**config.mk**
```make
export PLATFORM = asap7
export DESIGN_NAME = osiris_wb_responder
export DESIGN_NICKNAME = d
export VERILOG_FILES = /design/src/rtl/osiris_wb_responder.sv
export SDC_FILE = /design/constraint.sdc
export NUM_CORES = 1
export LEC_CHECK = 0
export ABC_AREA = 1
export BUFFER_PORTS_ARGS = -buffer_cell BUFx2_ASAP7_75t_R
export CORE_ASPECT_RATIO = 0.9
export CORE_MARGIN = 2.5
export CORE_UTILIZATION = 55
export CORNER = TC
export DETAILED_ROUTE_END_ITERATION = 10
export GPL_ROUTABILITY_DRIVEN = 1
export GPL_TIMING_DRIVEN = 1
export HOLD_SLACK_MARGIN = 2.0
export PLACE_DENSITY = 0.78
export REMOVE_ABC_BUFFERS = 1
export SETUP_SLACK_MARGIN = 30.0
export SLEW_MARGIN = 20
export SYNTH_ARGS = -nofsm -noshare
export SYNTH_HDL_FRONTEND = slang
export SYNTH_SLANG_ARGS = --single-unit
```
**constraint.sdc**
```tcl
# times in ps, capacitances in fF
create_clock -name wb_clk_i -period 420 [get_ports wb_clk_i]
set_clock_uncertainty 10 [all_clocks]
set_input_delay 84 -clock wb_clk_i [delete_from_list [all_inputs] [get_ports wb_clk_i]]
set_output_delay 84 -clock wb_clk_i [all_outputs]
set_load 2 [all_outputs]
```
**src/rtl/osiris_wb_responder.sv**
```systemverilog
// osiris_wb_responder: Wishbone classic slave terminating the management bus
// for the osiris_i core. It holds a CTRL register and moves 32-bit words
// through two FIFOs: host-to-core (TX) and core-to-host (RX).
//
// Ports
//   wb_clk_i, wb_rst_ni      clock, asynchronous active-low reset
//   wbs_cyc_i/stb_i/we_i     Wishbone cycle, strobe, write enable
//   wbs_sel_i[3:0]           byte lane selects (used by CTRL writes)
//   wbs_adr_i/dat_i[31:0]    byte address, write data
//   wbs_ack_o, wbs_dat_o     one-cycle acknowledge, read data (0 outside ack)
//   tx_valid_o/data_o/ready_i  TX FIFO head towards the core
//   rx_valid_i/data_i/ready_o  RX FIFO input from the core
//   ctrl_o[31:0]             CTRL register contents
//   irq_o                    registered level interrupt
//
// Register map (adr[3:2]): 0 CTRL, 1 STATUS, 2 TXDATA, 3 RXDATA.
module osiris_wb_responder #(
   parameter logic [31:0] BASE_ADDR  = 32'h3000_0000,
   parameter logic [31:0] ADDR_MASK  = 32'hFFFF_FFF0,
   parameter int unsigned FIFO_DEPTH = 8
) (
   input  logic        wb_clk_i,
   input  logic        wb_rst_ni,
   input  logic        wbs_cyc_i,
   input  logic        wbs_stb_i,
   input  logic        wbs_we_i,
   input  logic [3:0]  wbs_sel_i,
   input  logic [31:0] wbs_adr_i,
   input  logic [31:0] wbs_dat_i,
   output logic        wbs_ack_o,
   output logic [31:0] wbs_dat_o,
   output logic        tx_valid_o,
   output logic [31:0] tx_data_o,
   input  logic        tx_ready_i,
   input  logic        rx_valid_i,
   input  logic [31:0] rx_data_i,
   output logic        rx_ready_o,
   output logic [31:0] ctrl_o,
   output logic        irq_o
);

   localparam int unsigned AW = $clog2(FIFO_DEPTH);
   localparam int unsigned CW = AW + 1;
   localparam logic [CW-1:0] FULL_CNT = CW'(FIFO_DEPTH);

   localparam logic [1:0] OFF_CTRL   = 2'd0;
   localparam logic [1:0] OFF_STATUS = 2'd1;
   localparam logic [1:0] OFF_TXDATA = 2'd2;
   localparam logic [1:0] OFF_RXDATA = 2'd3;

   typedef enum logic {
      S_IDLE = 1'b0,
      S_ACK  = 1'b1
   } state_t;

   state_t r_state;
   state_t w_state_nxt;

   logic [31:0]   r_rdata;
   logic [31:0]   r_ctrl;
   logic          r_tx_ovf;
   logic          r_rx_udf;
   logic          r_irq;

   logic [31:0]   r_tx_mem [FIFO_DEPTH];
   logic [AW-1:0] r_tx_wp;
   logic [AW-1:0] r_tx_rp;
   logic [CW-1:0] r_tx_cnt;

   logic [31:0]   r_rx_mem [FIFO_DEPTH];
   logic [AW-1:0] r_rx_wp;
   logic [AW-1:0] r_rx_rp;
   logic [CW-1:0] r_rx_cnt;

   logic          w_hit;
   logic [1:0]    w_off;
   logic          w_access;
   logic [31:0]   w_rdata_nxt;
   logic [31:0]   w_ctrl_nxt;
   logic          w_flush;
   logic          w_tx_push;
   logic          w_tx_ovf_set;
   logic          w_rx_pop;
   logic          w_rx_udf_set;
   logic [1:0]    w_sts_clr;
   logic          w_tx_pop;
   logic          w_rx_push;
   logic          w_tx_full;
   logic          w_tx_empty;
   logic          w_rx_full;
   logic          w_rx_empty;
   logic [31:0]   w_status;

   // Address decode and FIFO occupancy flags (pre-cycle state)
   assign w_hit      = wbs_cyc_i & wbs_stb_i & ((wbs_adr_i & ADDR_MASK) == BASE_ADDR);
   assign w_off      = wbs_adr_i[3:2];
   assign w_tx_full  = (r_tx_cnt == FULL_CNT);
   assign w_tx_empty = (r_tx_cnt == '0);
   assign w_rx_full  = (r_rx_cnt == FULL_CNT);
   assign w_rx_empty = (r_rx_cnt == '0);

   assign w_status = {8'h00, 8'(r_rx_cnt), 8'(r_tx_cnt), 2'b00,
                      w_rx_empty, w_rx_full, w_tx_empty, w_tx_full,
                      r_rx_udf, r_tx_ovf};

   // Core-side handshakes; flush overrides both in the FIFO update
   assign w_tx_pop  = tx_valid_o & tx_ready_i;
   assign w_rx_push = rx_valid_i & rx_ready_o;

   // FSM state register
   always_ff @(posedge wb_clk_i or negedge wb_rst_ni) begin
      if (!wb_rst_ni) r_state <= S_IDLE;
      else            r_state <= w_state_nxt;
   end

   // Next state and access decode; the access happens in IDLE, ack follows
   always_comb begin
      w_state_nxt  = r_state;
      w_access     = 1'b0;
      w_rdata_nxt  = '0;
      w_ctrl_nxt   = r_ctrl;
      w_flush      = 1'b0;
      w_tx_push    = 1'b0;
      w_tx_ovf_set = 1'b0;
      w_rx_pop     = 1'b0;
      w_rx_udf_set = 1'b0;
      w_sts_clr    = 2'b00;

      case (r_state)
         S_IDLE: begin
            if (w_hit) begin
               w_access    = 1'b1;
               w_state_nxt = S_ACK;
            end
         end
         S_ACK:   w_state_nxt = S_IDLE;
         default: w_state_nxt = S_IDLE;
      endcase

      if (w_access) begin
         case (w_off)
            OFF_CTRL: begin
               if (wbs_we_i) begin
                  for (int b = 0; b < 4; b++) begin
                     if (wbs_sel_i[b]) w_ctrl_nxt[8*b +: 8] = wbs_dat_i[8*b +: 8];
                  end
                  // flush is a strobe, never stored
                  w_flush       = wbs_sel_i[0] & wbs_dat_i[2];
                  w_ctrl_nxt[2] = 1'b0;
               end else begin
                  w_rdata_nxt = r_ctrl;
               end
            end
            OFF_STATUS: begin
               if (wbs_we_i) w_sts_clr   = wbs_dat_i[1:0];
               else          w_rdata_nxt = w_status;
            end
            OFF_TXDATA: begin
               if (wbs_we_i) begin
                  w_tx_push    = ~w_tx_full;
                  w_tx_ovf_set = w_tx_full;
               end
            end
            OFF_RXDATA: begin
               if (!wbs_we_i) begin
                  if (w_rx_empty) begin
                     w_rx_udf_set = 1'b1;
                  end else begin
                     w_rx_pop    = 1'b1;
                     w_rdata_nxt = r_rx_mem[r_rx_rp];
                  end
               end
            end
            default: ;
         endcase
      end
   end

   // Read data, CTRL, sticky flags and interrupt
   always_ff @(posedge wb_clk_i or negedge wb_rst_ni) begin
      if (!wb_rst_ni) begin
         r_rdata  <= '0;
         r_ctrl   <= '0;
         r_tx_ovf <= 1'b0;
         r_rx_udf <= 1'b0;
         r_irq    <= 1'b0;
      end else begin
         r_rdata  <= w_rdata_nxt;
         r_ctrl   <= w_ctrl_nxt;
         r_tx_ovf <= (r_tx_ovf & ~w_sts_clr[0]) | w_tx_ovf_set;
         r_rx_udf <= (r_rx_udf & ~w_sts_clr[1]) | w_rx_udf_set;
         r_irq    <= (r_ctrl[0] & ~w_rx_empty) | (r_ctrl[1] & (r_tx_ovf | r_rx_udf));
      end
   end

   // TX FIFO storage
   always_ff @(posedge wb_clk_i) begin
      if (w_tx_push) r_tx_mem[r_tx_wp] <= wbs_dat_i;
   end

   // TX FIFO pointers and count
   always_ff @(posedge wb_clk_i or negedge wb_rst_ni) begin
      if (!wb_rst_ni) begin
         r_tx_wp  <= '0;
         r_tx_rp  <= '0;
         r_tx_cnt <= '0;
      end else if (w_flush) begin
         r_tx_wp  <= '0;
         r_tx_rp  <= '0;
         r_tx_cnt <= '0;
      end else begin
         if (w_tx_push) r_tx_wp <= r_tx_wp + AW'(1);
         if (w_tx_pop)  r_tx_rp <= r_tx_rp + AW'(1);
         r_tx_cnt <= r_tx_cnt + CW'(w_tx_push) - CW'(w_tx_pop);
      end
   end

   // RX FIFO storage
   always_ff @(posedge wb_clk_i) begin
      if (w_rx_push) r_rx_mem[r_rx_wp] <= rx_data_i;
   end

   // RX FIFO pointers and count
   always_ff @(posedge wb_clk_i or negedge wb_rst_ni) begin
      if (!wb_rst_ni) begin
         r_rx_wp  <= '0;
         r_rx_rp  <= '0;
         r_rx_cnt <= '0;
      end else if (w_flush) begin
         r_rx_wp  <= '0;
         r_rx_rp  <= '0;
         r_rx_cnt <= '0;
      end else begin
         if (w_rx_push) r_rx_wp <= r_rx_wp + AW'(1);
         if (w_rx_pop)  r_rx_rp <= r_rx_rp + AW'(1);
         r_rx_cnt <= r_rx_cnt + CW'(w_rx_push) - CW'(w_rx_pop);
      end
   end

   assign wbs_ack_o  = (r_state == S_ACK);
   assign wbs_dat_o  = r_rdata;
   assign ctrl_o     = r_ctrl;
   assign irq_o      = r_irq;
   assign tx_valid_o = ~w_tx_empty;
   assign tx_data_o  = r_tx_mem[r_tx_rp];
   assign rx_ready_o = ~w_rx_full;

endmodule

```
==> impl_metrics.csv, run 1 <==
group,metric,value,unit
setup_path,crit_family,"compound AO/OA/AOI/OAI gates",
setup_path,critPathKind,"reg -> out",
synth,yosysSeqAreaShare,0.446,
placed_design,place_congestion,0.555,
clock_tree,cts.sinks,599,
setup_path,cp_slowest_stage_delay,62,ps
synth,syn_area,409,um2
sta,maxSlewHeadroom,0.392,
sta,slew_violations,0,
grt,grtUsagem3,0.213,
floorplan,pin_count,207,
setup_path,r2r_cells,13,
sta,hold_viol_final,0,
sta,worstMarginPinSlew,195,ps
synth,synth_cells,3146,
drt,wl,9460,um
sta,fin_ws,-48.7,ps
drt,drt_iter0_markers,744,
floorplan,die_w,33.7,um
sta,setup_viol,32,
setup_path,worstReg2RegStart,"wbs_ack_o",
sta,finalCritPeriodShare,1.12,
floorplan,die_y,30.9,um
run_status,failed_checks,"setup timing",
worst_hold_path,min_path_type,"in -> async",
floorplan,rows,95,
cells_and_area,area_delta_synth_final,10.5,%
cells_and_area,final_cells,3688,
grt,grt_max_degree,66,
setup_path,cpMostUsedCell,"AO21x1",
grt,grtUsagem2,0.237,
drt,drc,0,
drt,first_pass_iters,4,
pwr,p_leak,0.420,uW
synth,async_flop_share,0.145,
grt,grtUsagem4,0.0264,
sta,fmaxAchievable,2.13,GHz
synth,synth-main-ff-cell,"DFFHQNx1",
cells_and_area,drive_gt1_frac,0.251,
pwr,ir_drop,5.97,mV
synth,avgSynthCellArea,0.130,um2
pwr,powerDensity,13600,nW/um2
cells_and_area,n_fill_cell,3624,
setup_path,cp-end-kind,"output pin",
setup_path,critPathLaunchType,"register",
setup_path,r2r_slack,41,ps
clock_tree,cts_tree,"done",
clock_tree,root_buffer,"BUFx8",
sta,fin_setup_tns,-1232,ps
job,drv_cap,0,
grt,grt_pass1_wl,14000,um
cells_and_area,nets,3534,
drt,drtAntennaViolNets,0,
placed_design,dp_cells,3562,
clock_tree,cts_inserted_buffers,31,
floorplan,coreArea,735,um2
run_status,status,"finished, violations left",
clock_tree,clock_latency,107,ps
clock_tree,cts_max_level,1,
floorplan,die_area,1040,um2
sta,fin_crit,469,ps
cells_and_area,diodes,0,
setup_path,path_max_fanout,3,
placed_design,port_buffers,203,
synth,ys_seq_elements,599,
grt,grt.total_usage,0.103,
grt,grt-busiest-layer,"M2",
clock_tree,clockBufferDepth,3,
setup_path,required,326,ps
drt,viasPerCell,7.70,
clock_tree,cts.reportedPaths.clkPinSlew,20,ps
synth,synth_cell_types,36,
grt,first_global_vias,25700,
drt,wire_per_inst,2.56,um
sta,rsz0062_at_grt,"true",
setup_path,r2r_end,"r_rx_cnt[2]",
setup_path,cp.arrival,375,ps
floorplan,start_util,0.555,
drt,vias,28400,
setup_path,crit_path_top_delay_cell,"DFFASRHQNx1",
grt,grt-ovfl-total,0,
setup_path,crit_path_cell_trace,"BUFx3 -> BUFx6f -> BUFx6f -> AO21x1 -> AO21x1 -> OA211x2 -> NOR2x1 -> AO21x1 -> BUFx3",
setup_path,cp_num_buf_inv,4,
synth,yosysWarnings,1,
placed_design,hpwl,6210,um
## synth_stat cells, types with 3 or more instances
cell type,number,area share
OR4x1,5,0.0012
AND3x1,22,0.0047
AND4x1,7,0.0017
BUFx4f,4,0.0011
AND2x2,46,0.0099
OR3x1,10,0.0021
OA22x2,35,0.012
OAI22x1,4,0.0014
BUFx3,22,0.0047
AO21x2,52,0.013
OAI21x1,198,0.057
BUFx6f,32,0.011
DFFASRHQNx1,87,0.081
AO32x1,12,0.0034
XOR2x2,12,0.0047
NAND2x1,260,0.056
DFFHQNx1,512,0.37
OA211x2,15,0.0043
AO221x1,59,0.021
AO21x1,485,0.10
NAND3x1,9,0.0035
NOR3x1,5,0.0020
OA21x2,242,0.060
INVx2,11,0.0016
NAND2x2,9,0.0032
BUFx2,144,0.026
INVx1,393,0.042
NOR2x1,417,0.089
AOI21x1,22,0.0063
NOR2x2,5,0.0018
BUFx12f,3,0.0019
## worst min-delay path, cell delays in order
cell and delay, ps:
BUFx2 13, BUFx3 21, BUFx6f 30
## stage by stage
stage           util  cell area [um2]  power [uW]  setup WS (ps)  hold slack, ps
5_1_grt        0.614              451        6300          -58.9            2.03
3_5_place_dp   0.580              426        4600           3.39            54.8
4_1_cts        0.610              448        6060          -48.9            2.76
2_1_floorplan      -              394        4230           -470            52.8
6_report       0.614              451        6150          -48.7            3.47
3_3_place_gp   0.580              426        4570           5.36            54.7
## final cells by class
class | count | area [um2] | share of cell area
Clock buffer | 47 | 15.0 | 0.0333
Multi-Input combinational cell | 1936 | 190 | 0.421
Timing Repair Buffer | 365 | 33.7 | 0.0747
Tap cell | 238 | 6.94 | 0.0154
Tie cell | 88 | 3.85 | 0.00853
Inverter | 404 | 18.0 | 0.0398
Sequential cell | 599 | 182 | 0.404
Clock inverter | 11 | 1.33 | 0.00294
## worst max-delay path by stage
stage                   from             to  slack, ps  depth (start not counted)
6_report          r_tx_rp[0]   tx_data_o[9]        -49                          9
5_1_grt           r_tx_rp[0]   tx_data_o[2]        -59                          9
4_1_cts           r_tx_rp[0]  tx_data_o[24]        -49                          8
3_5_place_dp   wbs_adr_i[16]    r_rx_cnt[2]          3                         14
3_3_place_gp    wbs_adr_i[5]    r_rx_cnt[2]          5                         15
2_1_floorplan     r_tx_rp[0]  tx_data_o[10]       -470                          6
## power breakdown
part / switching [uW] / internal [uW]
logic: 988 / 1150
registers: 279 / 2330
clock network: 613 / 790
total: 1880 / 4270
## routing by layer
| metal | routed length, um | share of wire | vias up |
|---|---|---|---|
| M3 | 4620 | 0.49 | 1897 |
| M1 | - | - | 10700 |
| M6 | 0 | 0 | 0 |
| M4 | 1170 | 0.12 | 247 |
| M2 | 3330 | 0.35 | 15500 |
| M7 | 0 | 0 | - |
| M5 | 331 | 0.035 | 0 |
## state kept, by name (all words and copies together) (netlist names), 3 cells and up
name and count:
ctrl_o 31, r_rx_cnt 4, r_tx_wp 3, r_rx_mem 256
r_tx_mem 256, r_tx_rp 3, r_tx_cnt 4, r_rx_rp 3
r_rx_wp 3, wbs_dat_o 32
## cell families (layout without fill, tap and decap cells)
group / count (synthesis) / after routing / synth area share
buf+inv: 609 / 827 / 0.0885
simple gates: 798 / 798 / 0.177
fa+ha+maj: 2 / 2 / 0.000999
xor+xnor: 12 / 12 / 0.00471
other cells: 2 / 88 / 0.000214
compound gates: 1124 / 1124 / 0.283
flops: 599 / 599 / 0.446
## cells in the final DEF (no fill, tap or decap), types with 29 or more instances in the layout
cell	count
DFFHQNx1	512
AO21x1	484
NOR2x1	416
INVx1	384
NAND2x1	258
OA21x2	242
BUFx2	227
OAI21x1	198
DFFASRHQNx1	87
TIEHIx1	87
BUFx3	81
AO221x1	59
AO21x2	53
AND2x2	46
BUFx6f	39
OA22x2	35
BUFx16f	29
## what timing repair did
item                                    4_1_cts  5_1_grt
hold buffers                                 40        0
gates cloned                                  4        5
setup buffers                                 8       11
endpoints found under the hold margin       280        0
pin swaps                                     9        9
endpoints found under the setup margin       33       43
resized for setup                            50       30
Power figures use the tool's default switching activity.
==> run 2: changes to the inputs <==
Settings changed: CELL_PAD_IN_SITES_DETAIL_PLACEMENT set to 1, CELL_PAD_IN_SITES_GLOBAL_PLACEMENT set to 2, CORE_UTILIZATION 55 to 37, PLACE_DENSITY 0.78 to not set, PLACE_DENSITY_LB_ADDON set to 0.1.
==> impl_metrics.csv, run 2 (same netlist as run 1, synthesis figures left out) <==
group,metric,value,unit
grt,grtUsagem2,0.188,
pwr,p_leak,0.412,uW
pwr,ir_drop,4.64,mV
clock_tree,cts.reportedPaths.clkPinSlew,19,ps
placed_design,port_buffers,203,
grt,grtUsagem4,0.0126,
grt,grtUsagem3,0.194,
floorplan,die_area,1460,um2
grt,grt_pass1_wl,15900,um
drt,wire_per_inst,2.91,um
drt,drt_iter0_markers,575,
clock_tree,clock_latency,99,ps
floorplan,rows,116,
setup_path,path_max_fanout,23,
pwr,p_sw_frac,0.310,
drt,wl,10800,um
sta,setup_viol,32,
cells_and_area,n_fill_cell,6564,
pwr,p_clk_frac,0.223,
sta,fmaxAchievable,2.15,GHz
placed_design,place_congestion,0.569,
sta,finalCritPeriodShare,1.11,
setup_path,cp.arrival,371,ps
floorplan,die_w,40.0,um
worst_hold_path,min_path_type,"in -> reg",
setup_path,cp_slowest_stage_delay,77,ps
grt,first_global_vias,26600,
drt,wl_m2,4320,um
drt,wl_m4,473,um
sta,worstMarginPinSlew,214,ps
clock_tree,cts.sinks,599,
drt,drc,0,
cells_and_area,final_common_cell,"DFFHQNx1",
placed_design,dp_cells,3616,
drt,drtAntennaViolNets,0,
run_status,status,"finished, violations left",
cells_and_area,diodes,0,
sta,rsz0062_at_grt,"true",
floorplan,pin_count,207,
pwr,intPower,4160,uW
clock_tree,cts_max_level,2,
setup_path,crit_path_cell_trace,"INVx2 -> NOR2x2 -> BUFx5 -> AO221x1 -> OA22x2 -> BUFx2",
floorplan,coreArea,1090,um2
drt,first_pass_iters,6,
grt,grt-busiest-layer,"M3",
cells_and_area,drive_gt1_frac,0.248,
setup_path,critPathKind,"reg -> out",
drt,routed-wl-m3,5660,um
cells_and_area,final_cell_mix,"DFFHQNx1 (512), AO21x1 (483), NOR2x1 (415)",
drt,vias,27700,
setup_path,required,326,ps
cells_and_area,fin_area,449,um2
clock_tree,clockBufferDepth,3,
cells_and_area,final_cells,3725,
grt,grt.total_usage,0.0864,
pwr,p_comb_frac,0.344,
pwr,powerDensity,13400,nW/um2
floorplan,die_y,36.5,um
sta,hold_viol_final,0,
setup_path,crit_path_top_delay_cell,"DFFASRHQNx1",
sta,fin_crit,465,ps
grt,grt_max_degree,66,
placed_design,placed_area,428,um2
drt,viasPerCell,7.43,
grt,grt-ovfl-total,0,
placed_design,preCtsSetupSlack,0.340,ps
sta,fin_setup_tns,-1291,ps
job,drv_cap,0,
sta,fin_ws,-44.9,ps
pwr,p_switching,1870,uW
run_status,failed_checks,"setup timing",
setup_path,cp-end-kind,"output pin",
setup_path,critPathLaunchType,"register",
pwr,p_seq_frac,0.433,
sta,maxSlewHeadroom,0.331,
clock_tree,root_buffer,"BUFx8",
clock_tree,cts_inserted_buffers,35,
cells_and_area,nets,3516,
floorplan,start_util,0.373,
cells_and_area,area_delta_synth_final,9.83,%
placed_design,hpwl,7130,um
clock_tree,cts_tree,"done",
sta,slew_violations,0,
## run 2: cell types whose count changed in the layout (fill, tap and decap cells not counted), sizes merged
cell	before	now
BUF	412	396
CKINVDC	1	0
INV	414	415
## run 2: power by group through the flow
stage,combinational [uW],sequential (uW),clock [uW]
floorplan,1530,2700,0
global placement,1950,2660,0
CTS,2080,2610,1370
global route,2180,2630,1410
detailed placement,1970,2670,0
finish,2070,2610,1350
## run 2: critical path: cells and delay by family (launching register included)
| family | cells | cell delay (ps) |
|---|---|---|
| AOI/OAI and AO/OA | 2 | 64 |
| buffers and inverters | 3 | 95 |
| DFF | 1 | 77 |
| and+or+nand+nor | 1 | 27 |
## run 2: path summary, 6_finish.rpt
kind | slack, ps | cells past startpoint | startpoint | to
hold / removal | 11 | 2 | rx_data_i[4] | r_rx_mem[7][4]
max in group asynchronous | 287 | 3 | wb_rst_ni | ctrl_o[10]
setup / recovery | -45 | 6 | r_tx_rp[0] | tx_data_o[0]
hold reg to reg | 55 | 2 | r_tx_mem[5][6] | r_tx_mem[5][6]
setup reg to reg | 39 | 12 | r_rx_cnt[0] | r_rx_cnt[2]
min in group asynchronous | 12 | 2 | wb_rst_ni | r_rx_wp[0]
## run 2: metal layers
| metal | share of wire | up-vias |
|---|---|---|
| M7 | 0 | - |
| M6 | 0 | 8 |
| M5 | 0.036 | 10 |
| M4 | 0.044 | 266 |
| M3 | 0.52 | 926 |
| M2 | 0.40 | 15800 |
| M1 | - | 10700 |
## run 2: layout make-up
cell class / count / area [um2] / area share
flip-flops and latches: 599 / 182 / 0.406
clock buffers: 53 / 14.1 / 0.0315
inverters: 404 / 17.9 / 0.0400
repair buffers: 343 / 30.6 / 0.0682
clock inverters: 11 / 1.05 / 0.00234
multi-input cells: 1936 / 190 / 0.424
tie cells: 88 / 3.85 / 0.00858
well taps: 291 / 8.49 / 0.0189
## run 2: metrics by stage
stage	util	power [uW]	hold WS (ps)
after floorplan	-	4230	52.8
after global routing	0.410	6220	2.65
after CTS	0.409	6060	2.26
after global placement	0.391	4610	54.7
after detailed placement	0.391	4640	55.0
final	0.410	6030	10.9
## run 2: timing repair
action                                 CTS  global route
gates resized for setup                 43            11
setup buffers                            6             1
pin swaps                                2             3
gates cloned                             5             0
endpoints found under the hold margin  166             1
setup endpoints to repair               33            36
hold buffers                            32             1
==> run 3: changes to the inputs <==
Settings changed: ABC_AREA 1 to not set.
==> impl_metrics.csv, run 3 <==
group,metric,value,unit
synth,synthTopCellsByCount,"NAND2x1 (518), DFFHQNx1 (512), OA21x2 (384), AO21x1 (320), INVx1 (319)",
drt,wl,10500,um
pwr,power,6340,uW
setup_path,crit_path_cell_trace,"BUFx3 -> BUFx12f -> BUFx8 -> NAND2x1 -> OA211x2 -> OR3x1 -> OA21x2 -> BUFx6f",
synth,synth-main-ff-cell,"DFFHQNx1",
floorplan,coreArea,1100,um2
floorplan,rows,116,
pwr,p_leak,0.429,uW
drt,first_pass_iters,5,
pwr,powerDensity,14000,nW/um2
grt,grt-busiest-layer,"M3",
setup_path,cp-end-kind,"output pin",
floorplan,start_util,0.375,
grt,grt_max_degree,131,
sta,finalCritPeriodShare,1.09,
cells_and_area,area_delta_synth_final,9.51,%
grt,grt_pass1_wl,15400,um
drt,drtAntennaViolNets,0,
synth,synth_cell_types,36,
clock_tree,cts_tree,"done",
run_status,failed_checks,"setup timing",
synth,avgSynthCellArea,0.130,um2
placed_design,hpwl,6930,um
sta,worstMarginPinSlew,153,ps
floorplan,die_y,36.7,um
sta,fin_ws,-39.8,ps
grt,grtUsagem2,0.175,
cells_and_area,final_cell_mix,"NAND2x1 (515), DFFHQNx1 (512), OA21x2 (384)",
grt,grtUsagem4,0.0135,
grt,first_global_vias,26600,
placed_design,dp_cells,3622,
clock_tree,root_buffer,"BUFx8",
cells_and_area,diodes,0,
drt,viasPerCell,7.48,
setup_path,required,326,ps
cells_and_area,drive_gt1_frac,0.330,
clock_tree,cts.reportedPaths.clkPinSlew,17,ps
worst_hold_path,min_delay_path_depth,2,
setup_path,critPathKind,"reg -> out",
setup_path,critPathLaunchType,"register",
synth,synth_top_area_cell,"DFFHQNx1",
synth,yosysWarnings,1,
floorplan,die_w,40.2,um
drt,drt_iter0_markers,446,
sta,setup_viol,32,
grt,grt.total_usage,0.0820,
clock_tree,cts_inserted_buffers,37,
pwr,ir_drop,4.51,mV
clock_tree,clockBufferDepth,3,
synth,syn_area,413,um2
synth,synth_top_area_share,0.362,
grt,grtUsagem3,0.181,
sta,rsz0062_at_grt,"true",
cells_and_area,final_common_cell,"NAND2x1",
drt,vias,27800,
sta,hold_ws,11.4,ps
sta,hold_viol_final,0,
clock_tree,clock_latency,96,ps
placed_design,place_congestion,0.550,
drt,drc,0,
sta,fin_crit,460,ps
setup_path,crit_path_top_delay_cell,"DFFASRHQNx1",
sta,fmaxAchievable,2.17,GHz
synth,yosysSeqAreaShare,0.441,
synth,ys_seq_elements,599,
drt,wire_per_inst,2.83,um
cells_and_area,final_cells,3719,
setup_path,path_max_fanout,12,
clock_tree,cts.sinks,599,
synth,synth_area_leaders,"DFFHQNx1 (36%), NAND2x1 (11%), OA21x2 (9.5%)",
run_status,status,"finished, violations left",
setup_path,cp_slowest_stage_delay,68,ps
clock_tree,cts_max_level,2,
job,drv_cap,0,
setup_path,cp.arrival,366,ps
floorplan,die_area,1480,um2
synth,synth_cells,3185,
sta,maxSlewHeadroom,0.523,
cells_and_area,nets,3512,
synth,yosysMostFrequentCell,"NAND2x1",
setup_path,r2r_cells,9,
sta,slew_violations,0,
grt,grt-ovfl-total,0,
placed_design,port_buffers,203,
floorplan,pin_count,207,
synth,async_flop_share,0.145,
worst_hold_path,min_path_type,"in -> reg",
run 3: cell count changes after synthesis, moves of 55 or more:
cell     previous run  this run
NAND2x1           260       518
OA21x2            242       384
OAI21x1           198        35
NOR2x1            417       261
AO21x1            485       320
OA211x2            15       226
INVx1             393       319
BUFx2             144       199
AO221x1            59         0
OR3x1              10        78
run 3: stage by stage:
stage	worst slack (ps)	instance area [um2]	util	setup TNS, ps
2_1_floorplan	-742	392	-	-90165
3_3_place_gp	-30.3	430	0.391	-2480
3_5_place_dp	-30.1	430	0.391	-2032
4_1_cts	-32.3	449	0.408	-911
5_1_grt	-57.0	452	0.411	-1718
6_report	-39.8	452	0.411	-1146
run 3: repair_timing:
item                                   4_1_cts  5_1_grt
resized for setup                           63       22
setup endpoints to repair                   33       36
pin swaps                                   15        3
hold buffers                                11        3
cloned                                       4        5
setup buffers                                3        4
endpoints found under the hold margin       29        6
run 3: logic make-up (layout without fill, tap and decap cells):
group / Yosys count / in the layout / share of synthesized area
XOR/XNOR: 13 / 13 / 0.00505
other: 2 / 88 / 0.000212
adder cells (fa/ha/maj): 2 / 2 / 0.000989
buffers and inverters: 587 / 744 / 0.0940
flip-flops: 599 / 599 / 0.441
AO/OA/AOI/OAI: 985 / 985 / 0.244
AND/OR/NAND/NOR: 997 / 997 / 0.214
run 3: area by class of cell:
cell class                      count  area (um2)
Clock inverter                      7       0.583
Tap cell                          291        8.49
Timing Repair Buffer              361        36.8
Tie cell                           88        3.85
Multi-Input combinational cell   1997         192
Inverter                          319        14.1
Clock buffer                       57        14.2
Sequential cell                   599         182
Fill cell                        6615         649
run 3: final timing paths:
path | startpoint | endpoint | slack [ps]
worst min register to register | r_tx_mem[6][14] | r_tx_mem[6][14] | 55
max in group asynchronous | wb_rst_ni | r_rx_cnt[0] | 306
worst max-delay path | r_tx_rp[0] | tx_data_o[20] | -40
worst max register to register | wbs_ack_o | r_rx_cnt[2] | 43
min in group asynchronous | wb_rst_ni | ctrl_o[27] | 19
worst min-delay path | rx_data_i[28] | r_rx_mem[3][28] | 11
run 3: per-layer routing:
metal	wire length (um)	share of wire
M4	427	0.041
M2	4200	0.40
M7	0	0
M6	1	0.000095
M3	5420	0.51
M5	500	0.047
run 3: power breakdown:
| group | switching [uW] | total, uW | leakage (uW) | internal [uW] |
|---|---|---|---|---|
| logic | 1090 | 2400 | 0.278 | 1310 |
| clock network | 613 | 1320 | 0.0224 | 706 |
| registers | 282 | 2620 | 0.128 | 2340 |
run 3: critical path, delay by kind of cell (launching register included):
family / cells / cell delay [ps]
flops: 1 / 68
buf+inv: 4 / 102
simple gates: 2 / 39
compound gates: 2 / 56
